==> src/rtl/pe_link_retimer_pkg.sv <==
// Shared types for the inter-PE link retimer: forward/backward token layouts and
// the path-ownership FSM encoding.
package pe_link_retimer_pkg;

    localparam int WIDTH_DATA = 32;

    typedef struct packed {
        logic                  v;
        logic                  a;
        logic                  r;
        logic                  c;
        logic [WIDTH_DATA-1:0] d;
    } FTk_t;

    typedef struct packed {
        logic n;
        logic t;
        logic v;
        logic c;
    } BTk_t;

    typedef enum logic [1:0] {
        IDLE  = 2'd0,
        ACQ   = 2'd1,
        DRAIN = 2'd2
    } state_ret_t;

endpackage

==> src/rtl/pe_token_fifo.sv <==
// Small forward-token FIFO with extended pointers (extra MSB separates full from empty).
// The head entry is presented combinationally and forced to zero when empty.
module pe_token_fifo
    import pe_link_retimer_pkg::*;
#(
    parameter int DEPTH_FIFO = 4
) (
    input  logic                        clock,
    input  logic                        reset,
    input  logic                        push,
    input  FTk_t                        push_data,
    input  logic                        pop,
    output FTk_t                        head,
    output logic                        empty,
    output logic [$clog2(DEPTH_FIFO):0] count_next
);

    localparam int AW = $clog2(DEPTH_FIFO);

    logic [AW:0] wr_ptr_q, wr_ptr_d;
    logic [AW:0] rd_ptr_q, rd_ptr_d;
    logic        full;
    logic        wr_en;
    logic        rd_en;
    FTk_t        mem_q [DEPTH_FIFO];

    always_comb begin
        empty = (wr_ptr_q == rd_ptr_q);
        full  = (wr_ptr_q[AW] != rd_ptr_q[AW]) &&
                (wr_ptr_q[AW-1:0] == rd_ptr_q[AW-1:0]);

        // A push into a full FIFO is only safe when the head leaves in the same cycle.
        rd_en = pop & ~empty;
        wr_en = push & (~full | rd_en);

        wr_ptr_d   = wr_ptr_q + {{AW{1'b0}}, wr_en};
        rd_ptr_d   = rd_ptr_q + {{AW{1'b0}}, rd_en};
        count_next = wr_ptr_d - rd_ptr_d;

        head = empty ? '0 : mem_q[rd_ptr_q[AW-1:0]];
    end

    always_ff @(posedge clock or negedge reset) begin
        if (!reset) begin
            wr_ptr_q <= '0;
            rd_ptr_q <= '0;
        end else begin
            wr_ptr_q <= wr_ptr_d;
            rd_ptr_q <= rd_ptr_d;
        end
    end

    // Storage needs no reset: an empty FIFO never exposes its contents.
    always_ff @(posedge clock) begin
        if (wr_en) begin
            mem_q[wr_ptr_q[AW-1:0]] <= push_data;
        end
    end

endmodule

==> src/rtl/pe_link_retimer.sv <==
// Elastic retiming stage on one inter-PE link channel with path acquire/release tracking.
// Optional PE_LINK_RETIMER_BYPASS_EN: zero-latency cut-through when the FIFO is empty.
module pe_link_retimer
    import pe_link_retimer_pkg::*;
#(
    parameter int DEPTH_FIFO   = 4,
    parameter int WIDTH_LENGTH = 10
) (
    input  logic                    clock,
    input  logic                    reset,
    input  FTk_t                    I_FTk,
    output BTk_t                    O_BTk,
    output FTk_t                    O_FTk,
    input  BTk_t                    I_BTk,
    output logic                    O_Busy,
    output logic [WIDTH_LENGTH-1:0] O_Length
);

    localparam int AW = $clog2(DEPTH_FIFO);
    localparam logic [AW:0] FULL_COUNT = (AW+1)'(DEPTH_FIFO);

    state_ret_t              state_q, state_d;
    BTk_t                    btk_q, btk_d;
    logic                    busy_q, busy_d;
    logic [WIDTH_LENGTH-1:0] length_q, length_d;
    logic [WIDTH_LENGTH-1:0] length_base;

    logic                    push;
    logic                    bypass;
    logic                    fifo_push;
    logic                    taken;
    logic                    count_en;
    FTk_t                    fifo_head;
    logic                    fifo_empty;
    logic [AW:0]             fifo_count_next;

    pe_token_fifo #(
        .DEPTH_FIFO (DEPTH_FIFO)
    ) u_fifo (
        .clock      (clock),
        .reset      (reset),
        .push       (fifo_push),
        .push_data  (I_FTk),
        .pop        (~I_BTk.n),
        .head       (fifo_head),
        .empty      (fifo_empty),
        .count_next (fifo_count_next)
    );

    always_comb begin
        push = I_FTk.v & ~btk_q.n;
`ifdef PE_LINK_RETIMER_BYPASS_EN
        // Reset gates the cut-through so nothing leaks downstream while held in reset.
        bypass = fifo_empty & ~I_BTk.n & reset;
`else
        bypass = 1'b0;
`endif
        fifo_push = push & ~bypass;
        taken     = (~fifo_empty & ~I_BTk.n) | (bypass & push);

        O_FTk = fifo_head;
`ifdef PE_LINK_RETIMER_BYPASS_EN
        if (bypass) begin
            O_FTk = push ? I_FTk : '0;
        end
`endif

        state_d = state_q;
        case (state_q)
            IDLE: begin
                if (push && I_FTk.a) begin
                    state_d = I_FTk.r ? DRAIN : ACQ;
                end
            end
            ACQ: begin
                if ((push && I_FTk.r) || I_BTk.t) begin
                    state_d = DRAIN;
                end
            end
            DRAIN: begin
                if (fifo_count_next == '0) begin
                    state_d = IDLE;
                end
            end
            default: state_d = IDLE;
        endcase

        // Length restarts from zero on the first cycle of IDLE; a bypassed
        // acquiring token is counted against the path it opens.
        count_en    = taken & ((state_q != IDLE) | (bypass & push & I_FTk.a));
        length_base = (state_q == IDLE) ? '0 : length_q;
        length_d    = length_base;
        if (count_en && (length_base != {WIDTH_LENGTH{1'b1}})) begin
            length_d = length_base + WIDTH_LENGTH'(1);
        end

        busy_d  = (state_d != IDLE);
        btk_d.n = (fifo_count_next == FULL_COUNT) | (state_d == DRAIN);
        btk_d.t = I_BTk.t;
        btk_d.v = I_BTk.v;
        btk_d.c = I_BTk.c;
    end

    always_ff @(posedge clock or negedge reset) begin
        if (!reset) begin
            state_q  <= IDLE;
            btk_q    <= '0;
            busy_q   <= 1'b0;
            length_q <= '0;
        end else begin
            state_q  <= state_d;
            btk_q    <= btk_d;
            busy_q   <= busy_d;
            length_q <= length_d;
        end
    end

    assign O_BTk    = btk_q;
    assign O_Busy   = busy_q;
    assign O_Length = length_q;

endmodule
==> config.mk <==
export PLATFORM = asap7
export DESIGN_NAME = pe_link_retimer
export DESIGN_NICKNAME = d
export VERILOG_FILES = /design/src/rtl/pe_link_retimer_pkg.sv /design/src/rtl/pe_token_fifo.sv /design/src/rtl/pe_link_retimer.sv
export SDC_FILE = /design/constraint.sdc
export NUM_CORES = 1
export LEC_CHECK = 0
export ABC_CLOCK_PERIOD_IN_PS = 520
export CORE_MARGIN = 1
export CORE_UTILIZATION = 40
export CORNER = TC
export CTS_CLUSTER_SIZE = 28
export DETAILED_ROUTE_END_ITERATION = 8
export DONT_BUFFER_PORTS = 1
export HOLD_SLACK_MARGIN = 6.0
export PLACE_DENSITY = 0.61
export SLEW_MARGIN = 20
export SYNTH_ARGS = -nofsm -noshare
export SYNTH_HDL_FRONTEND = slang
export SYNTH_SLANG_ARGS = --single-unit
export TNS_END_PERCENT = 10
==> constraint.sdc <==
# times in ps, capacitances in fF
create_clock -name clock -period 520 [get_ports clock]
set_input_delay 26 -clock clock [delete_from_list [all_inputs] [get_ports clock]]
set_output_delay 26 -clock clock [all_outputs]
set_load 1 [all_outputs]
==> results of run 1 <==
[per-layer routing]
| layer | GRT usage, % | vias to the layer above | wire, um |
|---|---|---|---|
| M7 | 0 | - | 0 |
| M6 | 0 | 0 | 0 |
| M5 | 2.11 | 0 | 60 |
| M4 | 2.78 | 70 | 164 |
| M3 | 15.5 | 333 | 1100 |
| M2 | 17.7 | 4494 | 939 |
| M1 | - | 3382 | - |
[what timing repair did]
item	4_1_cts	5_1_grt
endpoints found under the hold margin	177	23
hold buffers	204	36
setup endpoints to repair	0	0
[power groups by stage]
| stage | sequential [mW] | clock, mW | combinational [mW] |
|---|---|---|---|
| floorplan | 0.817 | 0 | 0.922 |
| global placement | 0.830 | 0 | 0.986 |
| detailed placement | 0.830 | 0 | 0.988 |
| CTS | 0.817 | 0.413 | 1.11 |
| global route | 0.827 | 0.423 | 1.18 |
| finish | 0.816 | 0.407 | 1.13 |
[registers in the layout, summed over array words and instances, names as in the netlist]
signal           cells
O_Busy               1
O_Length            10
u_fifo.rd_ptr_q      3
O_BTk                4
u_fifo.mem_q       144
state_q              2
u_fifo.wr_ptr_q      3
[path summary, 6_finish.rpt]
kind                                     start             endpoint  slack, ps  depth (start not counted)
min reg2reg                u_fifo.mem_q[0][35]  u_fifo.mem_q[0][35]         52                          1
max reg2reg                 u_fifo.rd_ptr_q[0]  u_fifo.mem_q[2][22]        115                          9
min in group clock                   I_FTk[35]           state_q[0]         16                          5
max in group asynchronous                reset          O_Length[0]        471                          5
max                         u_fifo.rd_ptr_q[1]            O_FTk[15]         30                          3
min                                      reset             O_BTk[3]         12                          5
[Yosys cell counts (all sizes together) (2+ instances only)]
| cell type | instances | area [um^2] |
|---|---|---|
| BUF | 66 | 5.10 |
| NOR2 | 110 | 9.62 |
| OA21 | 43 | 4.39 |
| DFFHQN | 144 | 42.0 |
| OA211 | 78 | 9.10 |
| OAI21 | 3 | 0.350 |
| AND2 | 4 | 0.350 |
| NAND3 | 2 | 0.321 |
| OR2 | 5 | 0.437 |
| XNOR2 | 7 | 1.12 |
| OR4 | 5 | 0.510 |
| DFFASRHQN | 23 | 8.72 |
| INV | 96 | 4.20 |
| AO22 | 2 | 0.262 |
| XOR2 | 6 | 0.977 |
| AO21 | 148 | 13.0 |
| NAND2 | 82 | 7.17 |
| OR5 | 2 | 0.233 |
| OR3 | 11 | 0.962 |
| AND3 | 42 | 3.67 |
[metrics by stage]
stage,util [%],area [um^2],worst slack [ps]
final,49.4,139,30.0
after global routing,49.4,139,34.3
after CTS,48.4,136,51.0
after detailed placement,40.8,115,139
after global placement,40.8,115,145
after floorplan,-,114,198
[area by class of cell]
class / instances / area (um^2) / area share, %
sequential: 167 / 50.7 / 36.5
clock inverter: 7 / 0.714 / 0.515
tie: 23 / 1.01 / 0.725
tap: 124 / 3.62 / 2.61
timing repair buffer: 257 / 19.1 / 13.8
clock buffer: 25 / 5.95 / 4.29
inverter: 96 / 4.20 / 3.03
multi-input combinational: 556 / 53.5 / 38.5
[worst reg2reg max path: cells and delay by family, from the launching register on]
kind                      cells  stage delay [ps]
and+or+nand+nor               4              157
buffers and inverters         3              111
AOI/OAI and AO/OA             1               24
xor gates and xnor gates      1               48
DFF                           1               60
[logic make-up (layout without fill, tap and decap cells)]
group,count (synthesis),count (layout)
other,1,23
AND/OR/NAND/NOR,266,266
flip-flops,167,167
buffers and inverters,162,385
AO/OA/AOI/OAI,277,277
XOR/XNOR,13,13
==> results.json, run 1 <==
{
  "ios": 93,
  "drt-total-wl_mm": 2.26,
  "ctsResizeCount": 0,
  "intPower_mw": 1.57,
  "seqPwrFrac_pct": 34.7,
  "htreeDepth": 4,
  "synth_top_flop_cell": "DFFHQNx1",
  "clk_pin_slew_worst_paths_ps": 18,
  "antenna_cells": 0,
  "min_period_ps": 490,
  "leakagePower_nw": 112,
  "yosys.area_share.simple_pct": 20.8,
  "cts_tree": "built",
  "rsz0062_at_grt": "no",
  "postCtsSetupBuffers": 0,
  "layout_commonest_cell": "BUFx2",
  "slowest_stage": "OA211x2",
  "finalHoldViolations": 0,
  "drive_gt1_share_pct": 38.4,
  "cts_root_buf": "BUFx4",
  "crit_chain": "BUFx6f -> OA211x2 -> OA21x2",
  "maxCapViolations": 0,
  "ys_ff_latch": 167,
  "hold_path.class": "in -> async",
  "core_area_um2": 281,
  "layout_common_cells": "241 x BUFx2, 147 x AO21x1, 144 x DFFHQNx1",
  "switchingPower_mw": 0.782,
  "port_buffers": 0,
  "violations": "max-slew violations",
  "drc_errors": 0,
  "synth-async-reset-ratio_pct": 13.8,
  "synth.distinct_cells": 32,
  "routedWlPerCell_um": 1.80,
  "cts_made_buffers": 17,
  "nets": 1160,
  "grt_pass1_wl_mm": 3.64,
  "syn_area_per_cell_um2": 0.128,
  "syn_area_um2": 114,
  "gp_congestion": 0.525,
  "grt_max_degree": 115,
  "die_x_um": 18.8,
  "timing.critical_path.required_ps": 494,
  "postSynthCellCount": 886,
  "clkPwrFrac_pct": 17.3,
  "ys_seq_area_share_pct": 44.7,
  "cpLargestDelayFamily": "compound AO/OA/AOI/OAI gates",
  "max_stage_delay_ps": 99,
  "grt_overflow": 0,
  "syn_to_final_growth_pct": 22.2,
  "setup_violations": 0,
  "synth_compound_area_share_pct": 24.4,
  "clock_latency_ps": 87,
  "yosys_warnings": 1,
  "outcome": "complete, but fails checks",
  "cp_data_arrival_time_ps": 464,
  "grt_usage_pct": 7.82,
  "cts_buffer_depth": 2,
  "worst-path-buf-inv": 1,
  "hold_slack_ps": 12.2,
  "ant_nets": 0,
  "synthAdderAreaFrac_pct": 0,
  "pwr_density_cell_mw_per_mm2": 16900,
  "vias": 8279,
  "power_frac_comb_pct": 47.9,
  "swShare_pct": 33.3,
  "finalPower_mw": 2.35,
  "cp-start-kind": "flip-flop",
  "clock_skew_ps": 6.75,
  "fin_crit_sh_pct": 94.2,
  "nFillCells": 1472,
  "instances_no_fill": 1255,
  "critPathKind": "reg -> out",
  "dieArea_um2": 355,
  "tightest_slew_ps": 420,
  "grt_pass1_vias": 7551,
  "num_rows": 62,
  "via_per_inst": 6.60,
  "final-max-slew-violation-count": 67,
  "place_hpwl_mm": 1.33,
  "firstDrtPassIters": 6,
  "cts_sinks": 167,
  "ir_drop_mv": 5.06,
  "synth_comb_area_leader": "compound AO/OA/AOI/OAI gates",
  "start_util_pct": 40.4,
  "setup.worst_path.end_class": "output pin",
  "first_iter_violations": 184,
  "critPathMaxFanout": 114,
  "fin_setup_tns_ps": 0,
  "relSlewSlack_pct": -31.2,
  "clock.fmax_mhz": 2040,
  "synth_xor_area_share_pct": 1.85,
  "dp_cells": 983,
  "die_y_um": 18.8
}
Note: power is estimated with default switching activity, not from simulation.
==> run 2, diff against run 1 <==
Settings changed: ABC_AREA set to 1, SYNTH_HIERARCHICAL set to 1, SYNTH_MINIMUM_KEEP_SIZE set to 0.
==> run 2 against run 1 <==
Highest routed layer unchanged. Critical path depth up 3. Die area up 0.33%. Largest cell class unchanged. Non-clock buffer count down 2. Clock skew down 0.46 ps. The run now ends clean.
==> results.json, run 2 <==
{
  "outcome": "completed",
  "htreeDepth": 4,
  "stdcell_area_um2": 139,
  "syn_area_um2": 114,
  "syn_to_final_growth_pct": 21.7,
  "cts_sinks": 167,
  "grt_pass1_wl_mm": 3.59,
  "worst_slack_ps": 24.0,
  "firstDrtPassIters": 3,
  "port_buffers": 0,
  "ir_drop_mv": 5.25,
  "cts_root_buf": "BUFx4",
  "critPathMaxFanout": 74,
  "synthTopCellsByCount": "290 x AO21x1, 167 x NOR2x1, 144 x DFFHQNx1",
  "yosysMostFrequentCell": "AO21x1",
  "num_rows": 62,
  "synth_top_flop_cell": "DFFHQNx1",
  "crit_top_cell": "BUFx3",
  "hold_path.class": "in -> reg",
  "setup_violations": 0,
  "ctsResizeCount": 0,
  "crit_chain": "BUFx3 -> XNOR2x2 -> NAND2x1 -> NOR2x1 -> BUFx3 -> AOI21x1",
  "synth_area_leader_cell": "DFFHQNx1",
  "cp_data_arrival_time_ps": 470,
  "drive_gt1_share_pct": 29.8,
  "die_x_um": 18.9,
  "pwr_density_cell_mw_per_mm2": 17400,
  "core_area_um2": 282,
  "grt_max_degree": 75,
  "final-max-slew-violation-count": 0,
  "intPower_mw": 1.53,
  "critPathKind": "reg -> out",
  "netlist.area_leader.share_pct": 36.9,
  "largest_reg_flops": 144,
  "worst-path-buf-inv": 2,
  "cpLargestDelayFamily": "buffers and inverters",
  "multi_input_comb_area_um2": 56.0,
  "maxCapViolations": 0,
  "power_frac_comb_pct": 49.3,
  "nets": 1140,
  "routedWlPerCell_um": 1.81,
  "setup.worst_path.end_class": "output pin",
  "relSlewSlack_pct": 38.5,
  "ys_seq_area_share_pct": 44.5,
  "finalHoldViolations": 0,
  "dp_slack_ps": 72.2,
  "regArea_um2": 50.7,
  "cts_buffer_depth": 2,
  "yosys_warnings": 33,
  "swShare_pct": 36.4,
  "fin_setup_tns_ps": 0,
  "hold_slack_ps": 13.0,
  "seqPwrFrac_pct": 35.4,
  "place_area_um2": 115,
  "cts_tree": "built",
  "grt_usage_pct": 7.75,
  "cts_made_buffers": 17,
  "clk_pin_slew_worst_paths_ps": 19,
  "ios": 93,
  "max_stage_delay_ps": 97,
  "slowest_stage": "BUFx3",
  "layout_commonest_cell": "AO21x1",
  "layout_common_cells": "290 x AO21x1, 244 x BUFx2, 167 x NOR2x1",
  "leakagePower_nw": 107,
  "synth-async-reset-ratio_pct": 13.8,
  "tightest_slew_ps": 197,
  "clock_latency_ps": 86,
  "drt-total-wl_mm": 2.24,
  "rsz0062_at_grt": "no",
  "switchingPower_mw": 0.876,
  "die_y_um": 18.9,
  "yosys-top-cells-area": "DFFHQNx1 37%, AO21x1 22%, NOR2x1 13%, DFFASRHQNx1 7.7%, AOI21x1 5.3%",
  "dieArea_um2": 356,
  "via_per_inst": 6.41,
  "clkPwrFrac_pct": 15.3,
  "ys_ff_latch": 167,
  "gp_congestion": 0.530,
  "clock.fmax_mhz": 2020,
  "synth.distinct_cells": 29,
  "syn_area_per_cell_um2": 0.132,
  "first_iter_violations": 173,
  "vias": 7906,
  "min_period_ps": 496,
  "clock_skew_ps": 6.29,
  "fin_crit_sh_pct": 95.4,
  "nFillCells": 1493,
  "grt_overflow": 0,
  "ant_nets": 0,
  "postSynthCellCount": 861,
  "drc_errors": 0,
  "grt_pass1_vias": 7457,
  "antenna_cells": 0,
  "place_hpwl_mm": 1.22,
  "timing.critical_path.required_ps": 494,
  "cp-start-kind": "flip-flop",
  "start_util_pct": 40.4
}
## run 2: cell count changes after synthesis, sizes merged, moves of 6 or more
cell | before | now
OA21 | 43 | 0
AOI21 | 0 | 52
AO21 | 148 | 290
NAND2 | 82 | 22
OR3 | 11 | 1
AND3 | 42 | 3
BUF | 66 | 59
OA211 | 78 | 0
INV | 96 | 45
OAI21 | 3 | 10
AND2 | 4 | 10
NOR2 | 110 | 172
## run 2: layout make-up
type,instances,share of cell area (%)
inverters,45,1.48
clock buffers,24,3.64
multi-input cells,588,40.4
tie cells,23,0.726
well taps,124,2.61
flip-flops and latches,167,36.6
clock inverters,8,0.904
repair buffers,255,13.7
## run 2: logic make-up after synthesis
| kind of cell | count (synthesis) | synth area share, % |
|---|---|---|
| AOI/OAI and AO/OA | 354 | 28.9 |
| xor gates and xnor gates | 19 | 2.69 |
| adders and majority gates | 1 | 0.179 |
| buffers and inverters | 104 | 6.30 |
| DFF | 167 | 44.5 |
| other | 2 | 0.0768 |
| and+or+nand+nor | 214 | 17.4 |
## run 2: timing repair
| action | CTS | global route |
|---|---|---|
| setup buffers | 0 | 0 |
| hold buffers | 200 | 43 |
| endpoints found under the hold margin | 185 | 37 |
| setup endpoints to repair | 0 | 0 |
## run 2: stage by stage
stage / instances / utilization, % / power (mW)
5_1_grt: 1234 / 49.2 / 2.51
4_1_cts: 1191 / 48.0 / 2.40
6_report: 1234 / 49.2 / 2.41
2_1_floorplan: 882 / - / 1.84
3_5_place_dp: 959 / 40.6 / 1.92
3_3_place_gp: 959 / 40.6 / 1.92
## run 2: power by group through the flow
stage	Clock (mW)	Sequential [mW]	Combinational (mW)
final	0.369	0.852	1.19
after global routing	0.385	0.863	1.26
after CTS	0.375	0.852	1.18
after detailed placement	0	0.865	1.06
after global placement	0	0.866	1.05
after floorplan	0	0.850	0.991
## run 2: final timing paths
path / from / end / slack [ps] / depth (start not counted)
setup / recovery: u_fifo/rd_ptr_q[0] / O_FTk[18] / 24 / 6
hold / removal: I_BTk[2] / O_BTk[2] / 13 / 5
setup reg to reg: u_fifo/rd_ptr_q[2] / O_Busy / 68 / 15
hold reg to reg: O_Length[9] / O_Length[9] / 59 / 1
max in group asynchronous: reset / O_Length[9] / 463 / 5
min in group asynchronous: reset / u_fifo/wr_ptr_q[1] / 17 / 5
## run 2: routing by layer
| layer | wire (um) | GRT usage (%) | vias to the layer above |
|---|---|---|---|
| M6 | 0 | 0 | 0 |
| M1 | - | - | 3300 |
| M3 | 1080 | 15.5 | 277 |
| M4 | 141 | 2.54 | 62 |
| M5 | 57 | 2.10 | 0 |
| M7 | 0 | 0 | - |
| M2 | 960 | 17.7 | 4267 |
## run 2: tightest hold or removal path: cells and delay by family
kind     cells  cell delay, ps
buf+inv      5              85
